`config.mk`:
```
export PLATFORM = ihp-sg13g2
export DESIGN_NAME = counter_mod_ud
export DESIGN_NICKNAME = d
export VERILOG_FILES = /design/src/rtl/counter_mod_ud.sv
export SDC_FILE = /design/constraint.sdc
export NUM_CORES = 1
export LEC_CHECK = 0
export BUFFER_PORTS_ARGS = -buffer_cell sg13g2_buf_2
export CORE_MARGIN = 20
export CORE_UTILIZATION = 61
export DETAILED_ROUTE_END_ITERATION = 7
export GPL_ROUTABILITY_DRIVEN = 0
export PLACE_DENSITY_LB_ADDON = 0.15
export SYNTH_ARGS = -nofsm -noshare
export SYNTH_HDL_FRONTEND = slang
export SYNTH_SLANG_ARGS = --single-unit
```
`constraint.sdc`:
```
create_clock -name CLK -period 2.2 [get_ports CLK]
set_input_delay 0.33 -clock CLK [delete_from_list [all_inputs] [get_ports CLK]]
set_output_delay 0.33 -clock CLK [all_outputs]
set_load 0.05 [all_outputs]
```
`src/rtl/counter_mod_ud.sv`:
```
// counter_mod_ud: parametrised up/down modulo counter with a programmable
// terminal value, clock enable, parallel load, a registered wrap pulse (COUT)
// and a blink output (TOG) that flips on every wrap.
//
// Count range is 0..MAX inclusive. Per-edge priority is RESET > LD > CE.
// COUT is high in the cycle after the wrapping edge, alongside the new O.
//
// Optional feature: define COUNTER_MOD_UD_PRESCALE_EN to add parameter
// PRE_WIDTH and input PRE. A prescaler then lets the main counter advance
// only on every (PRE+1)-th CE cycle. PRE = 0 gives the plain behaviour.
module counter_mod_ud #(
  parameter int               WIDTH = 24,
  parameter logic [WIDTH-1:0] INIT  = '0
`ifdef COUNTER_MOD_UD_PRESCALE_EN
  ,
  parameter int               PRE_WIDTH = 8
`endif
) (
  input  logic             CLK,
  input  logic             RESET,
  input  logic             CE,
  input  logic             UP,
  input  logic             LD,
  input  logic [WIDTH-1:0] DATA,
  input  logic [WIDTH-1:0] MAX,
`ifdef COUNTER_MOD_UD_PRESCALE_EN
  input  logic [PRE_WIDTH-1:0] PRE,
`endif
  output logic [WIDTH-1:0] O,
  output logic             COUT,
  output logic             TOG
);

  localparam logic [WIDTH-1:0] ONE = WIDTH'(1);

  logic [WIDTH-1:0] o_q, o_d;
  logic             cout_q, cout_d;
  logic             tog_q, tog_d;

  // High on the edges where the main counter is allowed to move.
  logic             step;

`ifdef COUNTER_MOD_UD_PRESCALE_EN
  localparam logic [PRE_WIDTH-1:0] PRE_ONE = PRE_WIDTH'(1);

  logic [PRE_WIDTH-1:0] pre_q, pre_d;
  logic                 pre_tick;

  // Prescaler: counts CE cycles 0..PRE, releasing one step at PRE. The >=
  // keeps it from running away if PRE is lowered below the current count.
  always_comb begin
    pre_d    = pre_q;
    pre_tick = 1'b0;
    if (LD) begin
      pre_d = '0;
    end else if (CE) begin
      if (pre_q >= PRE) begin
        pre_d    = '0;
        pre_tick = 1'b1;
      end else begin
        pre_d = pre_q + PRE_ONE;
      end
    end
  end

  // Prescaler register; cleared by reset (load clears it in pre_d).
  always_ff @(posedge CLK) begin
    if (RESET) begin
      pre_q <= '0;
    end else begin
      pre_q <= pre_d;
    end
  end

  assign step = pre_tick;
`else
  assign step = CE;
`endif

  // Next-count logic: load with clipping, else one up/down step with wrap.
  always_comb begin
    o_d    = o_q;
    cout_d = 1'b0;
    tog_d  = tog_q;
    if (LD) begin
      o_d = (DATA <= MAX) ? DATA : MAX;
    end else if (step) begin
      if (UP) begin
        // ">" covers MAX having been lowered below the current count.
        if (o_q >= MAX) begin
          o_d    = '0;
          cout_d = 1'b1;
          tog_d  = ~tog_q;
        end else begin
          o_d = o_q + ONE;
        end
      end else begin
        if (o_q == '0) begin
          o_d    = MAX;
          cout_d = 1'b1;
          tog_d  = ~tog_q;
        end else if (o_q > MAX) begin
          // Out of range after MAX was lowered: snap to MAX, not a wrap.
          o_d = MAX;
        end else begin
          o_d = o_q - ONE;
        end
      end
    end
  end

  // State registers with synchronous reset; reset drops any pending wrap.
  always_ff @(posedge CLK) begin
    if (RESET) begin
      o_q    <= INIT;
      cout_q <= 1'b0;
      tog_q  <= 1'b0;
    end else begin
      o_q    <= o_d;
      cout_q <= cout_d;
      tog_q  <= tog_d;
    end
  end

  assign O    = o_q;
  assign COUT = cout_q;
  assign TOG  = tog_q;

endmodule

```
`ihp-sg13g2_excerpts/config.mk`:
```
# From ihp-sg13g2/config.mk (excerpt)
# A value set with ?= is a default, which the design's own settings replace.
export DONT_USE_CELLS += \
sg13g2_lgcp_1 \
sg13g2_sighold \
sg13g2_slgcp_1 \
sg13g2_dfrbp_2
export IO_PLACER_V ?= Metal2
export IO_PLACER_H ?= Metal3
export MIN_ROUTING_LAYER    ?= Metal2
export MAX_ROUTING_LAYER    ?= Metal5
```
`ihp-sg13g2_excerpts/tech.lef`:
```
# From ihp-sg13g2/lef/sg13g2_tech.lef (excerpt)
LAYER Metal1
  TYPE ROUTING ;
  DIRECTION HORIZONTAL ;
  PITCH 0.42 ;
  WIDTH 0.16 ;
END Metal1
LAYER Metal2
  TYPE ROUTING ;
  DIRECTION VERTICAL ;
  PITCH 0.48 ;
  WIDTH 0.20 ;
END Metal2
LAYER Metal3
  TYPE ROUTING ;
  DIRECTION HORIZONTAL ;
  PITCH 0.42 ;
  WIDTH 0.20 ;
END Metal3
LAYER Metal4
  TYPE ROUTING ;
  DIRECTION VERTICAL ;
  PITCH 0.48 ;
  WIDTH 0.20 ;
END Metal4
LAYER Metal5
  TYPE ROUTING ;
  DIRECTION HORIZONTAL ;
  PITCH 0.42 ;
  WIDTH 0.20 ;
END Metal5
# From ihp-sg13g2/lef/sg13g2_stdcell.lef (excerpt)
SITE CoreSite
  CLASS CORE ;
  SIZE 0.48 BY 3.78 ;
END CoreSite
```
`ihp-sg13g2_excerpts/setRC.tcl`:
```
# From ihp-sg13g2/setRC.tcl (excerpt)
# kohm/um and pF/um, for estimates until the routed wires are extracted.
set_layer_rc -layer Metal2 -resistance 2.53519E-03 -capacitance 1.69121E-04
set_layer_rc -layer Metal3 -resistance 1.54329E-03 -capacitance 1.82832E-04
set_layer_rc -layer Metal4 -resistance 6.31424E-04 -capacitance 1.66454E-04
set_layer_rc -layer Metal5 -resistance 6.84051E-04 -capacitance 8.57431E-05
set_wire_rc -signal -resistance 2.07259E-03 -capacitance 1.73072E-04
set_wire_rc -clock -resistance 2.48603E-03 -capacitance 1.44812E-04
```
`ihp-sg13g2_excerpts/cells.lib`:
```
/* An excerpt, not the whole library; the values are those that the flow read. It holds, for a
   selection of cell families, the type with the most total area after synthesis of the first run.
   It also covers part of the worst setup path after synthesis of the first run. Some of that path's
   arcs have their delay table, in full. The other tables are samples, cut to their first index
   points. Everything else is left out. */
/* ihp-sg13g2/lib/sg13g2_stdcell_typ_1p20V_25C.lib */
library (sg13g2_stdcell_typ_1p20V_25C) {
  delay_model : table_lookup;
  capacitive_load_unit (1,pf);
  leakage_power_unit : "1pW";
  time_unit : "1ns";
  voltage_unit : "1V";
  nom_temperature : 25;
  nom_voltage : 1.2;
  operating_conditions (sg13g2_stdcell_typ_1p20V_25C) {
    process : 1;
    temperature : 25;
    voltage : 1.2;
  }
  power_lut_template (POWER_7x7ds1) {
    variable_1 : input_transition_time;
    variable_2 : total_output_net_capacitance;
  }
  lu_table_template (TIMING_DELAY_7x7ds1) {
    variable_1 : input_net_transition;
    variable_2 : total_output_net_capacitance;
  }
  power_lut_template (passive_POWER_7x1ds1) {
    variable_1 : input_transition_time;
  }
  cell (sg13g2_and2_1) {
    area : 9.072;
    pin (X) {
      direction : "output";
      function : "(A*B)";
      max_capacitance : 0.3;
      timing () {
        related_pin : "B";
        timing_sense : positive_unate;
        timing_type : combinational;
        cell_rise (TIMING_DELAY_7x7ds1) {
          index_1 ("0.0186, 0.0966, 0.174, 0.3294, 0.6408, 1.263, 2.5074");
          index_2 ("0.001, 0.0234, 0.039, 0.0648, 0.108, 0.18, 0.3");
          values ( \
            "0.0708644, 0.139707, 0.183297, 0.254913, 0.374553, 0.573992, 0.906072", \
            "0.101782, 0.171414, 0.21506, 0.286705, 0.406499, 0.60576, 0.938076", \
            "0.12286, 0.19369, 0.237393, 0.309169, 0.428788, 0.628273, 0.960245", \
            "0.153264, 0.226618, 0.270243, 0.341977, 0.461873, 0.661303, 0.993491", \
            "0.194895, 0.275986, 0.319144, 0.390797, 0.510158, 0.709518, 1.04161", \
            "0.249501, 0.343695, 0.388548, 0.460117, 0.57928, 0.778562, 1.11102", \
            "0.321032, 0.436225, 0.485923, 0.559083, 0.679413, 0.879465, 1.2122" \
          );
        }
      }
    }
    pin (A) {
      direction : "input";
      capacitance : 0.00254256;
      rise_capacitance : 0.00254437;
      fall_capacitance : 0.00254074;
    }
    pin (B) {
      direction : "input";
      capacitance : 0.00253612;
      rise_capacitance : 0.0025895;
      fall_capacitance : 0.00248274;
    }
  }
  cell (sg13g2_dfrbpq_1) {
    area : 48.9888;
    cell_leakage_power : 510.516;
    pin (Q) {
      direction : "output";
      function : "IQ";
      max_capacitance : 0.3;
    }
    pin (CLK) {
      direction : "input";
      capacitance : 0.00276968;
      rise_capacitance : 0.00296935;
      fall_capacitance : 0.00253673;
      internal_power () {
        rise_power (passive_POWER_7x1ds1) {
          index_1 ("0.0186, 0.0966");
          values ( \
            "0.0110468, 0.0106605" \
          );
        }
      }
    }
    pin (D) {
      direction : "input";
      capacitance : 0.00141962;
      rise_capacitance : 0.00140953;
      fall_capacitance : 0.00142972;
    }
    pin (RESET_B) {
      direction : "input";
      capacitance : 0.00508666;
      rise_capacitance : 0.00509659;
      fall_capacitance : 0.00507838;
    }
    ff (IQ,IQN) {
      clear : "RESET_B'";
      clocked_on : "CLK";
      next_state : "D";
    }
  }
  cell (sg13g2_mux2_1) {
    area : 18.144;
    cell_leakage_power : 246.339;
    pin (X) {
      direction : "output";
      function : "(!S*A0)+(S*A1)";
      max_capacitance : 0.3;
      internal_power () {
        related_pin : "S";
        rise_power (POWER_7x7ds1) {
          index_1 ("0.0186, 0.0966, 0.174");
          index_2 ("0.001, 0.0234");
          values ( \
            "0.00907677, 0.00945737", \
            "0.00898543, 0.00934673", \
            "0.00895423, 0.00924473" \
          );
        }
      }
    }
    pin (A0) {
      direction : "input";
      capacitance : 0.00278055;
      rise_capacitance : 0.00282301;
      fall_capacitance : 0.00273808;
    }
    pin (A1) {
      direction : "input";
      capacitance : 0.00288461;
      rise_capacitance : 0.0029269;
      fall_capacitance : 0.00284232;
    }
    pin (S) {
      direction : "input";
      capacitance : 0.00505031;
      rise_capacitance : 0.00509659;
      fall_capacitance : 0.00500403;
    }
  }
  cell (sg13g2_nor4_1) {
    area : 10.8864;
    pin (Y) {
      direction : "output";
      function : "!(A+B+C+D)";
      max_capacitance : 0.3;
      timing () {
        related_pin : "B";
        timing_sense : negative_unate;
        timing_type : combinational;
        cell_rise (TIMING_DELAY_7x7ds1) {
          index_1 ("0.0186, 0.0966, 0.174, 0.3294, 0.6408, 1.263, 2.5074");
          index_2 ("0.001, 0.0234, 0.039, 0.0648, 0.108, 0.18, 0.3");
          values ( \
            "0.110973, 0.377816, 0.561058, 0.863887, 1.37066, 2.21586, 3.62286", \
            "0.136035, 0.404107, 0.587948, 0.891238, 1.39861, 2.24406, 3.65119", \
            "0.152795, 0.425111, 0.609337, 0.912966, 1.42021, 2.26533, 3.6744", \
            "0.176436, 0.465207, 0.650311, 0.954239, 1.46609, 2.30749, 3.71512", \
            "0.20601, 0.536736, 0.730395, 1.03846, 1.54689, 2.39279, 3.80151", \
            "0.242056, 0.649116, 0.865109, 1.19216, 1.71385, 2.56176, 3.97013", \
            "0.303205, 0.820733, 1.07775, 1.44935, 2.01475, 2.89457, 4.31428" \
          );
        }
      }
    }
    pin (A) {
      direction : "input";
      capacitance : 0.00298675;
      rise_capacitance : 0.0029524;
      fall_capacitance : 0.00302109;
    }
    pin (B) {
      direction : "input";
      capacitance : 0.003003;
      rise_capacitance : 0.00299387;
      fall_capacitance : 0.00301212;
    }
    pin (C) {
      direction : "input";
      capacitance : 0.00297233;
      rise_capacitance : 0.00298617;
      fall_capacitance : 0.00295848;
    }
    pin (D) {
      direction : "input";
      capacitance : 0.00283259;
      rise_capacitance : 0.00292446;
      fall_capacitance : 0.00274073;
    }
  }
  cell (sg13g2_o21ai_1) {
    area : 9.072;
    cell_leakage_power : 126.64;
    pin (Y) {
      direction : "output";
      function : "!((A1+A2)*B1)";
      max_capacitance : 0.3;
    }
    pin (A1) {
      direction : "input";
      capacitance : 0.00337155;
      rise_capacitance : 0.00346418;
      fall_capacitance : 0.00327892;
    }
    pin (A2) {
      direction : "input";
      capacitance : 0.0033406;
      rise_capacitance : 0.00352754;
      fall_capacitance : 0.00315366;
    }
    pin (B1) {
      direction : "input";
      capacitance : 0.00320963;
      rise_capacitance : 0.00329962;
      fall_capacitance : 0.00311964;
    }
  }
}
```
======== Word level (Yosys, flattened, before mapping) ========
Index checks and enable logic that the tools add are counted.
storage, ports and cells
  flip-flop bits (word level) ............. 26
  word-level logic and storage cells ...... 30
  output and inout bits ................... 26
operators by class
  equality and inequality tests ........... 1
  mux-type cells .......................... 13
  bitwise gates (word level) .............. 3
  add/sub/neg operators ................... 2
  $lt $le $gt $ge ......................... 3
  reductions and logical operators ........ 5
operators with widths
  operator                                                count
  two-way mux 24 bit                                      7
  adder 24 x 1 -> 24 bit (second input constant)          1
  greater-or-equal comparator 24 bit                      1
  greater-than comparator 24 bit                          1
  less-or-equal comparator 24 bit                         1
  logical NOT 24 bit                                      1
  subtractor 24 x 1 -> 24 bit (second input constant)     1
  two-way mux 1 bit                                       6
  AND reduction 4 bit                                     1
  nonzero test 2 bit                                      2
  inverter 1 bit                                          3
  OR reduction 3 bit                                      1
  inequality test 2 x 1 -> 1 bit (second input constant)  1

======== Depth between registers and ports, before layout ========
Gate-level depths: netlist of the first run.
  depth after elaboration ................. 6
  gate-level depth with buffers ........... 13
  depth with buffers taken out ............ 9

======== Worst setup path after synthesis of the first run ========
No wires, ideal clock.
  kind .................................... register to register
  start ................................... register o_q[13], in the netlist O[13]
  end ..................................... register o_q[4], in the netlist O[4]
  cell stages (with the launch flop) ...... 12
  slack ................................... 278 ps
  period minus slack after synthesis ...... 1922 ps
  data required time ...................... 2075 ps
  data arrival time ....................... 1797 ps
  buffers on the path ..................... 2
  cells stage by stage .................... dfrbpq_1 > buf_4 > xor2_1 > nor4_2 > nand4_1 > nor4_1 > and2_1 > a21o_1 > buf_8 > mux2_1 > a221oi_1 > o21ai_1
between the ends
  longest elaborated chain between the ends .. 6
  elaborated cells between the ends (all ways) .. 9
  those cells by class .................... order compare (2); mux (6); reduce/logical (1)
ends and longest elaborated chain
  element                         RTL line  source
  start, declared                 36        logic [WIDTH-1:0] o_q, o_d;
  start signal, assigned          115       o_q <= INIT;
  start signal, assigned          119       o_q <= o_d;
  greater-than comparator 24 bit  102       end else if (o_q > MAX) begin
  two-way mux 24 bit              102
  two-way mux 24 bit              98        if (o_q == '0) begin
  two-way mux 24 bit *            88        if (UP) begin
  two-way mux 24 bit *            87        end else if (step) begin
  two-way mux 24 bit *            85        if (LD) begin
Every way passes the cells marked *; elsewhere a longest branch is shown, timed or not. The select of a mux whose other input is x is not followed.
A chain may end at the register's enable or synchronous reset.

======== Worst setup path after layout of the first run ========
  start ................................... register o_q[12], in the netlist O[12]
  end ..................................... register o_q[17], in the netlist O[17]
between the ends
  longest elaborated chain between the ends .. 6
  elaborated cells between the ends (all ways) .. 11
  those cells by class .................... add/sub (2); order compare (2); mux (6); reduce/logical (1)
ends and longest elaborated chain
  element                                                                               RTL line
  subtractor 24 x 1 -> 24 bit / greater-than comparator 24 bit (equally long branches)  106, 102
  two-way mux 24 bit                                                                    102
  two-way mux 24 bit                                                                    98
  two-way mux 24 bit *                                                                  88
  two-way mux 24 bit *                                                                  87
  two-way mux 24 bit *                                                                  85
Marked as above.

======== The excerpt's cells in the synthesized netlist of the first run ========
instances and area
  library cell      count  area of all instances (um^2)
  dfrbpq_1          26     1273.7
  mux2_1            32     580.6
  o21ai_1           58     526.2
  and2_1            17     154.2
  nor4_1            13     141.5
  other types (33)  520    5305.0
  all cells         666    7981.2

======== Worst setup path after synthesis of the first run, arc by arc ========
No wires, ideal clock.
launch
  kind .................................... register to register
  clock arrival at the launching flip-flop .. 0.0000 ns
arc by arc
  library cell  pins      edge in and out  slew at the input (ns)  load (pF)  arc delay (ns)
  dfrbpq_1      CLK to Q  rise to rise     0.0000                  0.0539     0.2972
  buf_4         A to X    rise to rise     0.2252                  0.0343     0.1857
  xor2_1        A to X    rise to fall     0.0587                  0.0058     0.0805
  nor4_2        A to Y    fall to rise     0.0579                  0.0058     0.1531
  nand4_1       A to Y    rise to fall     0.1128                  0.0118     0.1784
  nor4_1        B to Y    fall to rise     0.1719                  0.0053     0.2044
  and2_1        B to X    rise to rise     0.1589                  0.0085     0.1423
  a21o_1        B1 to X   rise to rise     0.0504                  0.0087     0.0898
  buf_8         A to X    rise to rise     0.0526                  0.0406     0.0879
  mux2_1        S to X    rise to fall     0.0349                  0.0030     0.1513
  a221oi_1      A2 to Y   fall to rise     0.0358                  0.0035     0.1473
  o21ai_1       A1 to Y   rise to fall     0.1132                  0.0014     0.0788
end of the path
  data arrival time ....................... 1.7968 ns
  data required time ...................... 2.0752 ns
  slack ................................... 0.2785 ns

==> run metrics, run 1 <==
outcome=completed; share of cells above drive strength 1=13.1%; die span in y=154 um; Ports=79; RSZ-0062 raised after global routing=false; top post-synthesis cells by count=58 x o21ai_1, 43 x nor2_1, 40 x nand2_1; Ys Warns=1; CP required=2.27 ns; Seq/Total Area, Yosys=16.0%; # hold bufs at CTS=0; CTS tree=built; crit path kind=reg2reg; Cells after Synth=666; crit-path max FO=8; register area=0.00127 mm^2; ANT nets after route=0; most frequent cell on the critical path=nor4_1; max-cap viol count=0; first-pass GRT wire length=31500 um; Multi-input gate area=0.00568 mm^2; synth top area cells=dfrbpq_1 16%, mux2_1 7.3%, o21ai_1 6.6%; Root Buffer=buf_4; DRT iter0 DRCs=476; Setup-failing EPs final=0; Fmax=0.489 GHz; via count=5228; syn avg cell area=12.0 um^2; largest net degree at the start of global routing=9; #FFs+latches synth=26; final-report hold violation count=0; # rows=29; total core area=0.0125 mm^2; H-tree Lvls=2; Worst Path Arrival=2.12 ns; period utilization=92.9%; Metal3 Routed Length=8820 um; TAP cells=0; initial antenna violation count=0; pwr dens=195 mW/mm^2; largest stage delay on the critical path=0.28 ns; Yosys top cell area share=16.0%; GRT Util Overall=11.4%; nature of the critical path endpoint=flop; Static Leakage=267 nW; IO Port Bufs=78; per-cell routed wire length=26.8 um; Area growth, synth to finish=8.34%; slew margin rel.=81.4%; initial core utilization=64.0%; worst-skew pair later-pin latency=0.21 ns; crit-path cells=xor2_1, nor4_2, nand4_1, nor4_1, and2_1, a21o_1, buf_8, mux2_1, a221oi_1, nor4_1; WL Metal4=1810 um; Die Area=0.0238 mm^2; die extent in x=154 um; Clock Sinks=26; slowest cell on the critical path=nor4_1; Final Skew=0.0126 ns; final net count=823; clock-pin slew on the worst setup and hold paths=0.07 ns; routed vias/inst=6.79; diodes inserted=0; pins over their fanout limit=0; clock buffer depth=2; drt drc=0; DRT Pass-1 Iters=4; Cell Area, Synth=0.00798 mm^2; vias in the first global route=4812; VDD IR max=2.93 mV; Layout fillers=717; Slew @ Worst Pin=0.467 ns; startpoint types=flop; Metal2 WL=9940 um; CTS Buf Count=5; most frequent cell after synthesis=o21ai_1; Hold Path Class=reg2reg; Routed WL=20600 um; total power=0.00168 W; post-synth top area cell=dfrbpq_1; Remaining Overflow, GRT=0; most used flip-flop cell after synthesis=dfrbpq_1; final slew viol count=0; detailed placement HPWL=17000 um; Synth cell types=38; Period minus WS final=2.04 ns; sum of negative setup slack=0 ns
critical path, delay by kind of cell (launching register included):
family          cells  cell delay, ns
buf+inv             1            0.11
xor+xnor            1            0.13
mux                 1            0.16
flops               1            0.24
simple gates        5            0.98
compound gates      2            0.30
state kept, by name, indices dropped and copies added, names as in the netlist:
signal / flops
COUT: 1
O: 24
TOG: 1
worst paths after layout:
check / from / to / slack [ns] / cells past startpoint
max: O[12] / O[17] / 0.16 / 10
min reg2reg: TOG / TOG / 0.33 / 2
max reg2reg: O[12] / O[17] / 0.16 / 10
min: TOG / TOG / 0.33 / 2
power breakdown:
group	switching, W	internal [W]	total, W
combinational	0.000433	0.000306	0.000739
sequential	0.0000403	0.000687	0.000728
clock	0.000130	0.0000876	0.000218
placed cells by master, fill, tap and decap left out, drive strengths merged, types with 30 or more instances in the layout:
master / n
buf: 150
nand2b: 39
o21ai: 58
inv: 39
nand3: 30
a221oi: 32
nor3: 33
mux2: 33
nand2: 41
a21oi: 33
nor2: 45
nor2b: 36
routing by layer:
| metal | track usage, % | share of wire [%] |
|---|---|---|
| Metal2 | 29.8 | 48 |
| Metal3 | 17.1 | 43 |
| Metal4 | 0.135 | 8.8 |
| Metal5 | 0 | 0.31 |
cells by family (layout without fill, tap and decap cells):
kind of cell | Yosys count | in the layout | share of synthesized area (%)
and+or+nand+nor | 305 | 305 | 35.6
AOI/OAI and AO/OA | 150 | 150 | 20.3
buffers and inverters | 110 | 189 | 13.1
xor gates and xnor gates | 41 | 41 | 7.46
muxes | 33 | 33 | 7.52
DFF | 26 | 26 | 16.0
other | 1 | 26 | 0.0909
timing repair:
item / 4_1_cts / 5_1_grt
endpoints found under the setup margin: 0 / 6
setup buffers: 0 / 0
resized for setup: 0 / 2
through the flow:
| step | std cells | hold slack [ns] | instance area (um^2) | util, % | setup slack [ns] |
|---|---|---|---|---|---|
| 2_1_floorplan | 691 | 0.447 | 8160 | - | 0.278 |
| 4_1_cts | 770 | 0.335 | 8630 | 69.2 | 0.140 |
| 6_report | 770 | 0.331 | 8650 | 69.3 | 0.156 |
| 3_5_place_dp | 763 | 0.318 | 8540 | 68.5 | 0.0341 |
| 3_3_place_gp | 763 | 0.311 | 8540 | 68.5 | 0.0775 |
| 5_1_grt | 770 | 0.356 | 8650 | 69.3 | 0.0139 |
final cells by class:
| type | count | area share, % |
|---|---|---|
| timing repair buffer | 145 | 14.1 |
| sequential | 26 | 14.7 |
| clock buffer | 5 | 0.839 |
| multi-input combinational | 529 | 65.7 |
| tie | 26 | 2.18 |
| clock inverter | 2 | 0.126 |
| inverter | 37 | 2.35 |
(Power assumes the default switching activity.)
==> run 2, diff against run 1 <==
==> constraint.sdc (replaced) <==
create_clock -name CLK -period 2.35 [get_ports CLK]
set_input_delay 0.3525 -clock CLK [delete_from_list [all_inputs] [get_ports CLK]]
set_output_delay 0.3525 -clock CLK [all_outputs]
set_load 0.05 [all_outputs]
==> run metrics, run 2 (same netlist as run 1, synthesis figures left out) <==
worst slack at placement=0.0388 ns; RSZ-0062 raised after global routing=false; Area growth, synth to finish=7.73%; CTS Buf Count=5; via count=5301; drt drc=0; DRT Pass-1 Iters=5; share of cells above drive strength 1=13.1%; setup ws final=0.183 ns; sum of negative setup slack=0 ns; clock buffer depth=2; clock-pin slew on the worst setup and hold paths=0.06 ns; reg2reg end=O[15]; internal reg-to-reg setup slack=0.18 ns; Fmax=0.461 GHz; final slew viol count=0; per-cell routed wire length=27.3 um; Final Skew=0.0172 ns; # rows=29; Post-CTS Resized=0; IO Port Bufs=78; # hold bufs at CTS=0; HP Start=TOG; crit-path cells=nor4_1, and3_1, nand3_1, o21ai_1, a221oi_1, a21o_1, buf_8, a21o_1, a221oi_1, a21o_1; pins over their fanout limit=0; Hold Path Class=reg2reg; commonest non-fill, non-tap cell in the layout=buf_2; die span in y=154 um; largest net degree at the start of global routing=9; Post-CTS Setup Bufs=0; Remaining Overflow, GRT=0; ANT nets after route=0; largest stage delay on the critical path=0.35 ns; Die Area=0.0238 mm^2; worst-skew pair later-pin latency=0.21 ns; total core area=0.0125 mm^2; reg2reg path depth=10; Setup-failing EPs final=0; reg2reg start=O[0]; Routed WL=20900 um; most frequent cell on the critical path=a21o_1; Stages on worst setup path=10; total power=0.00157 W; Worst Path Arrival=2.25 ns; first-pass GRT wire length=32100 um; CP required=2.43 ns; pwr dens=183 mW/mm^2; Root Buffer=buf_4; TAP cells=0; Slew @ Worst Pin=0.436 ns; Period minus WS final=2.17 ns; VDD IR max=4.00 mV; GRT Util Overall=11.5%; buffers and inverters on the worst path=1; final core utilization=69.0%; H-tree Lvls=2; number of flip-flops in the largest register=24; commonest cells after routing, fill and taps aside=84 x buf_2, 58 x o21ai_1, 56 x buf_1; initial antenna violation count=0; Ports=79; Static Leakage=274 nW; Hold Crit Endpoint=TOG; final-report hold violation count=0; slowest cell on the critical path=nor4_1; startpoint types=flop; initial core utilization=64.0%; slew margin rel.=82.6%; period utilization=92.2%; diodes inserted=0; nature of the critical path endpoint=flop; final net count=819; CTS tree=built; max-cap viol count=0; Worst path top cell family by delay=compound AO/OA/AOI/OAI gates; routed vias/inst=6.92; crit path kind=reg2reg; die extent in x=154 um; Hold Path Depth=2; crit-path max FO=8; outcome=completed; DRT iter0 DRCs=445; detailed placement HPWL=17200 um; Clock Sinks=26; vias in the first global route=4913
[run 2: how the worst max path moves through the flow]
stage | startpoint | endpoint | slack (ns)
floorplan | O[13] | O[4] | 0.43
global placement | MAX[13] | O[14] | 0.14
detailed placement | MAX[20] | O[14] | 0.04
CTS | O[0] | O[15] | 0.23
global route | O[0] | O[15] | 0.02
finish | O[0] | O[15] | 0.18
[run 2: per-layer routing]
metal,GRT usage [%],up-vias,wire length [um]
Metal1,-,2522,-
Metal2,30.0,2463,10100
Metal3,17.2,314,9070
Metal4,0.617,2,1750
Metal5,0,-,7
[run 2: area by class of cell]
cell class,count,area (um^2)
multi-input combinational,529,5660
clock inverter,2,10.9
sequential,26,1270
fill,697,3870
inverter,37,203
timing repair buffer,141,1190
tie,26,189
clock buffer,5,72.6
[run 2: stage by stage]
stage | hold slack (ns) | cells | cell area, um^2
final | 0.368 | 766 | 8600
after global routing | 0.369 | 766 | 8600
after CTS | 0.353 | 766 | 8600
after detailed placement | 0.333 | 759 | 8510
after global placement | 0.312 | 759 | 8510
after floorplan | 0.447 | 691 | 8160
[run 2: power by group]
part | switching [W] | internal, W
sequential | 0.0000364 | 0.000644
clock | 0.000117 | 0.0000819
combinational | 0.000408 | 0.000284
total | 0.000561 | 0.00101
[run 2: worst min-delay path, cell delays in order, from the launching register on]
cell	delay [ns]
dfrbpq_1	0.21
xnor2_1	0.09
nor2_1	0.04
==> run 3, diff against run 2 <==
--- a/config.mk
+++ b/config.mk
@@ -7,7 +7,7 @@
 export LEC_CHECK = 0
 export BUFFER_PORTS_ARGS = -buffer_cell sg13g2_buf_2
 export CORE_MARGIN = 20
-export CORE_UTILIZATION = 61
+export CORE_UTILIZATION = 64
 export DETAILED_ROUTE_END_ITERATION = 7
 export GPL_ROUTABILITY_DRIVEN = 0
 export PLACE_DENSITY_LB_ADDON = 0.15
==> constraint.sdc (replaced) <==
create_clock -name CLK -period 2.6 [get_ports CLK]
set_input_delay 0.39 -clock CLK [delete_from_list [all_inputs] [get_ports CLK]]
set_output_delay 0.39 -clock CLK [all_outputs]
set_load 0.05 [all_outputs]
==> run metrics, run 3 (same netlist as run 1, synthesis figures left out) <==
final hold slack=0.336 ns; Remaining Overflow, GRT=0; crit path kind=in2reg; pwr dens=166 mW/mm^2; CTS tree=built; GR Layer Usage Metal2=30.3%; per-cell routed wire length=27.5 um; Setup-failing EPs final=0; reg2reg start=O[9]; commonest cells after routing, fill and taps aside=83 x buf_2, 58 x o21ai_1, 52 x buf_1; reg2reg path depth=12; CP required=2.69 ns; Final Skew=0.00586 ns; drt drc=0; startpoint types=primary input; TAP cells=0; Static Leakage=237 nW; Post-CTS Setup Bufs=0; final slew viol count=0; share of cells above drive strength 1=12.9%; total core area=0.0118 mm^2; Combinational Power Share=44.2%; final net count=813; slew margin rel.=84.0%; Ports=79; crit-path max FO=8; DRT Pass-1 Iters=5; largest net degree at the start of global routing=9; clock buffer depth=2; Die Area=0.0230 mm^2; ANT nets after route=0; CTS Buf Count=5; routed vias/inst=7.00; HP Start=TOG; worst-skew pair later-pin latency=0.20 ns; Hold Path Depth=2; number of flip-flops in the largest register=24; DRT iter0 DRCs=519; final-report hold violation count=0; Internal=0.000908 W; Period minus WS final=2.32 ns; Slew @ Worst Pin=0.401 ns; GRT Util Overall=11.9%; # rows=28; period utilization=89.3%; commonest non-fill, non-tap cell in the layout=buf_2; Worst Path Arrival=2.41 ns; VDD IR max=2.01 mV; Switching Share=35.9%; Hold Path Class=reg2reg; diodes inserted=0; die extent in x=152 um; Clock Sinks=26; P_sw=0.000509 W; H-tree Lvls=2; Metal4 global-route usage=1.58%; Root Buffer=buf_4; RSZ-0062 raised after global routing=false; Top Usage Layer GRT=Metal2; clock-pin slew on the worst setup and hold paths=0.05 ns; Fmax=0.431 GHz; die span in y=152 um; vias in the first global route=4951; IO Port Bufs=78; Sequential Power Share=43.2%; nature of the critical path endpoint=flop; detailed placement HPWL=17100 um; Routed WL=20900 um; pins over their fanout limit=0; initial antenna violation count=0; outcome=completed; sum of negative setup slack=0 ns; GR Util Metal3=17.7%; Post-CTS Resized=0; # hold bufs at CTS=0; Crit. Startpoint=MAX[15]; via count=5318; initial core utilization=67.7%; max-cap viol count=0; Area growth, synth to finish=6.96%; first-pass GRT wire length=32500 um; clock power share=12.6%
run 3: cell count changes in the layout (fill, tap and decap cells not counted):
cell | previous run | this run
buf_8 | 1 | 0
buf_2 | 84 | 83
buf_1 | 56 | 52
run 3: cell type report:
type	count	area, um^2
clock buffers	5	72.6
tie cells	26	189
multi-input cells	529	5660
inverters	37	203
fillers	615	3250
flip-flops and latches	26	1270
clock inverters	2	10.9
repair buffers	135	1130
run 3: path summary, 6_finish.rpt:
path / endpoint / slack [ns]
setup / recovery: O[22] / 0.28
setup reg to reg: O[15] / 0.34
hold reg to reg: TOG / 0.34
hold / removal: TOG / 0.34
run 3: per-layer routing:
layer,wire [um],part of all wire [%],vias to the layer above
Metal1,-,-,2507
Metal2,10100,48,2433
Metal3,8690,42,360
Metal4,2010,9.6,18
Metal5,119,0.57,-
run 3: worst max-delay path, cell delays in order:
cell and delay [ns]:
buf_2 0.10, xor2_1 0.13, nor3_1 0.23, nand4_1 0.24
nor3_1 0.22, a221oi_1 0.13, o21ai_1 0.18, buf_1 0.20
buf_2 0.19, mux2_1 0.20, a21oi_1 0.11, a21o_1 0.09
run 3: through the flow:
stage	cell area [um^2]	std cells	total power [W]	setup WS [ns]	utilization, %
3_5_place_dp	8450	753	0.00123	0.0982	71.7
4_1_cts	8540	760	0.00141	0.308	72.4
6_report	8540	760	0.00142	0.277	72.4
5_1_grt	8540	760	0.00148	0.188	72.4
3_3_place_gp	8450	753	0.00121	0.118	71.7
2_1_floorplan	8160	691	0.00110	0.652	-
run 3: power by group through the flow:
stage	logic [W]	clock network [W]	registers [W]
after floorplan	0.000437	0	0.000661
after global placement	0.000593	0	0.000619
after detailed placement	0.000610	0	0.000620
after CTS	0.000613	0.000182	0.000612
after global routing	0.000669	0.000196	0.000616
final	0.000626	0.000179	0.000612
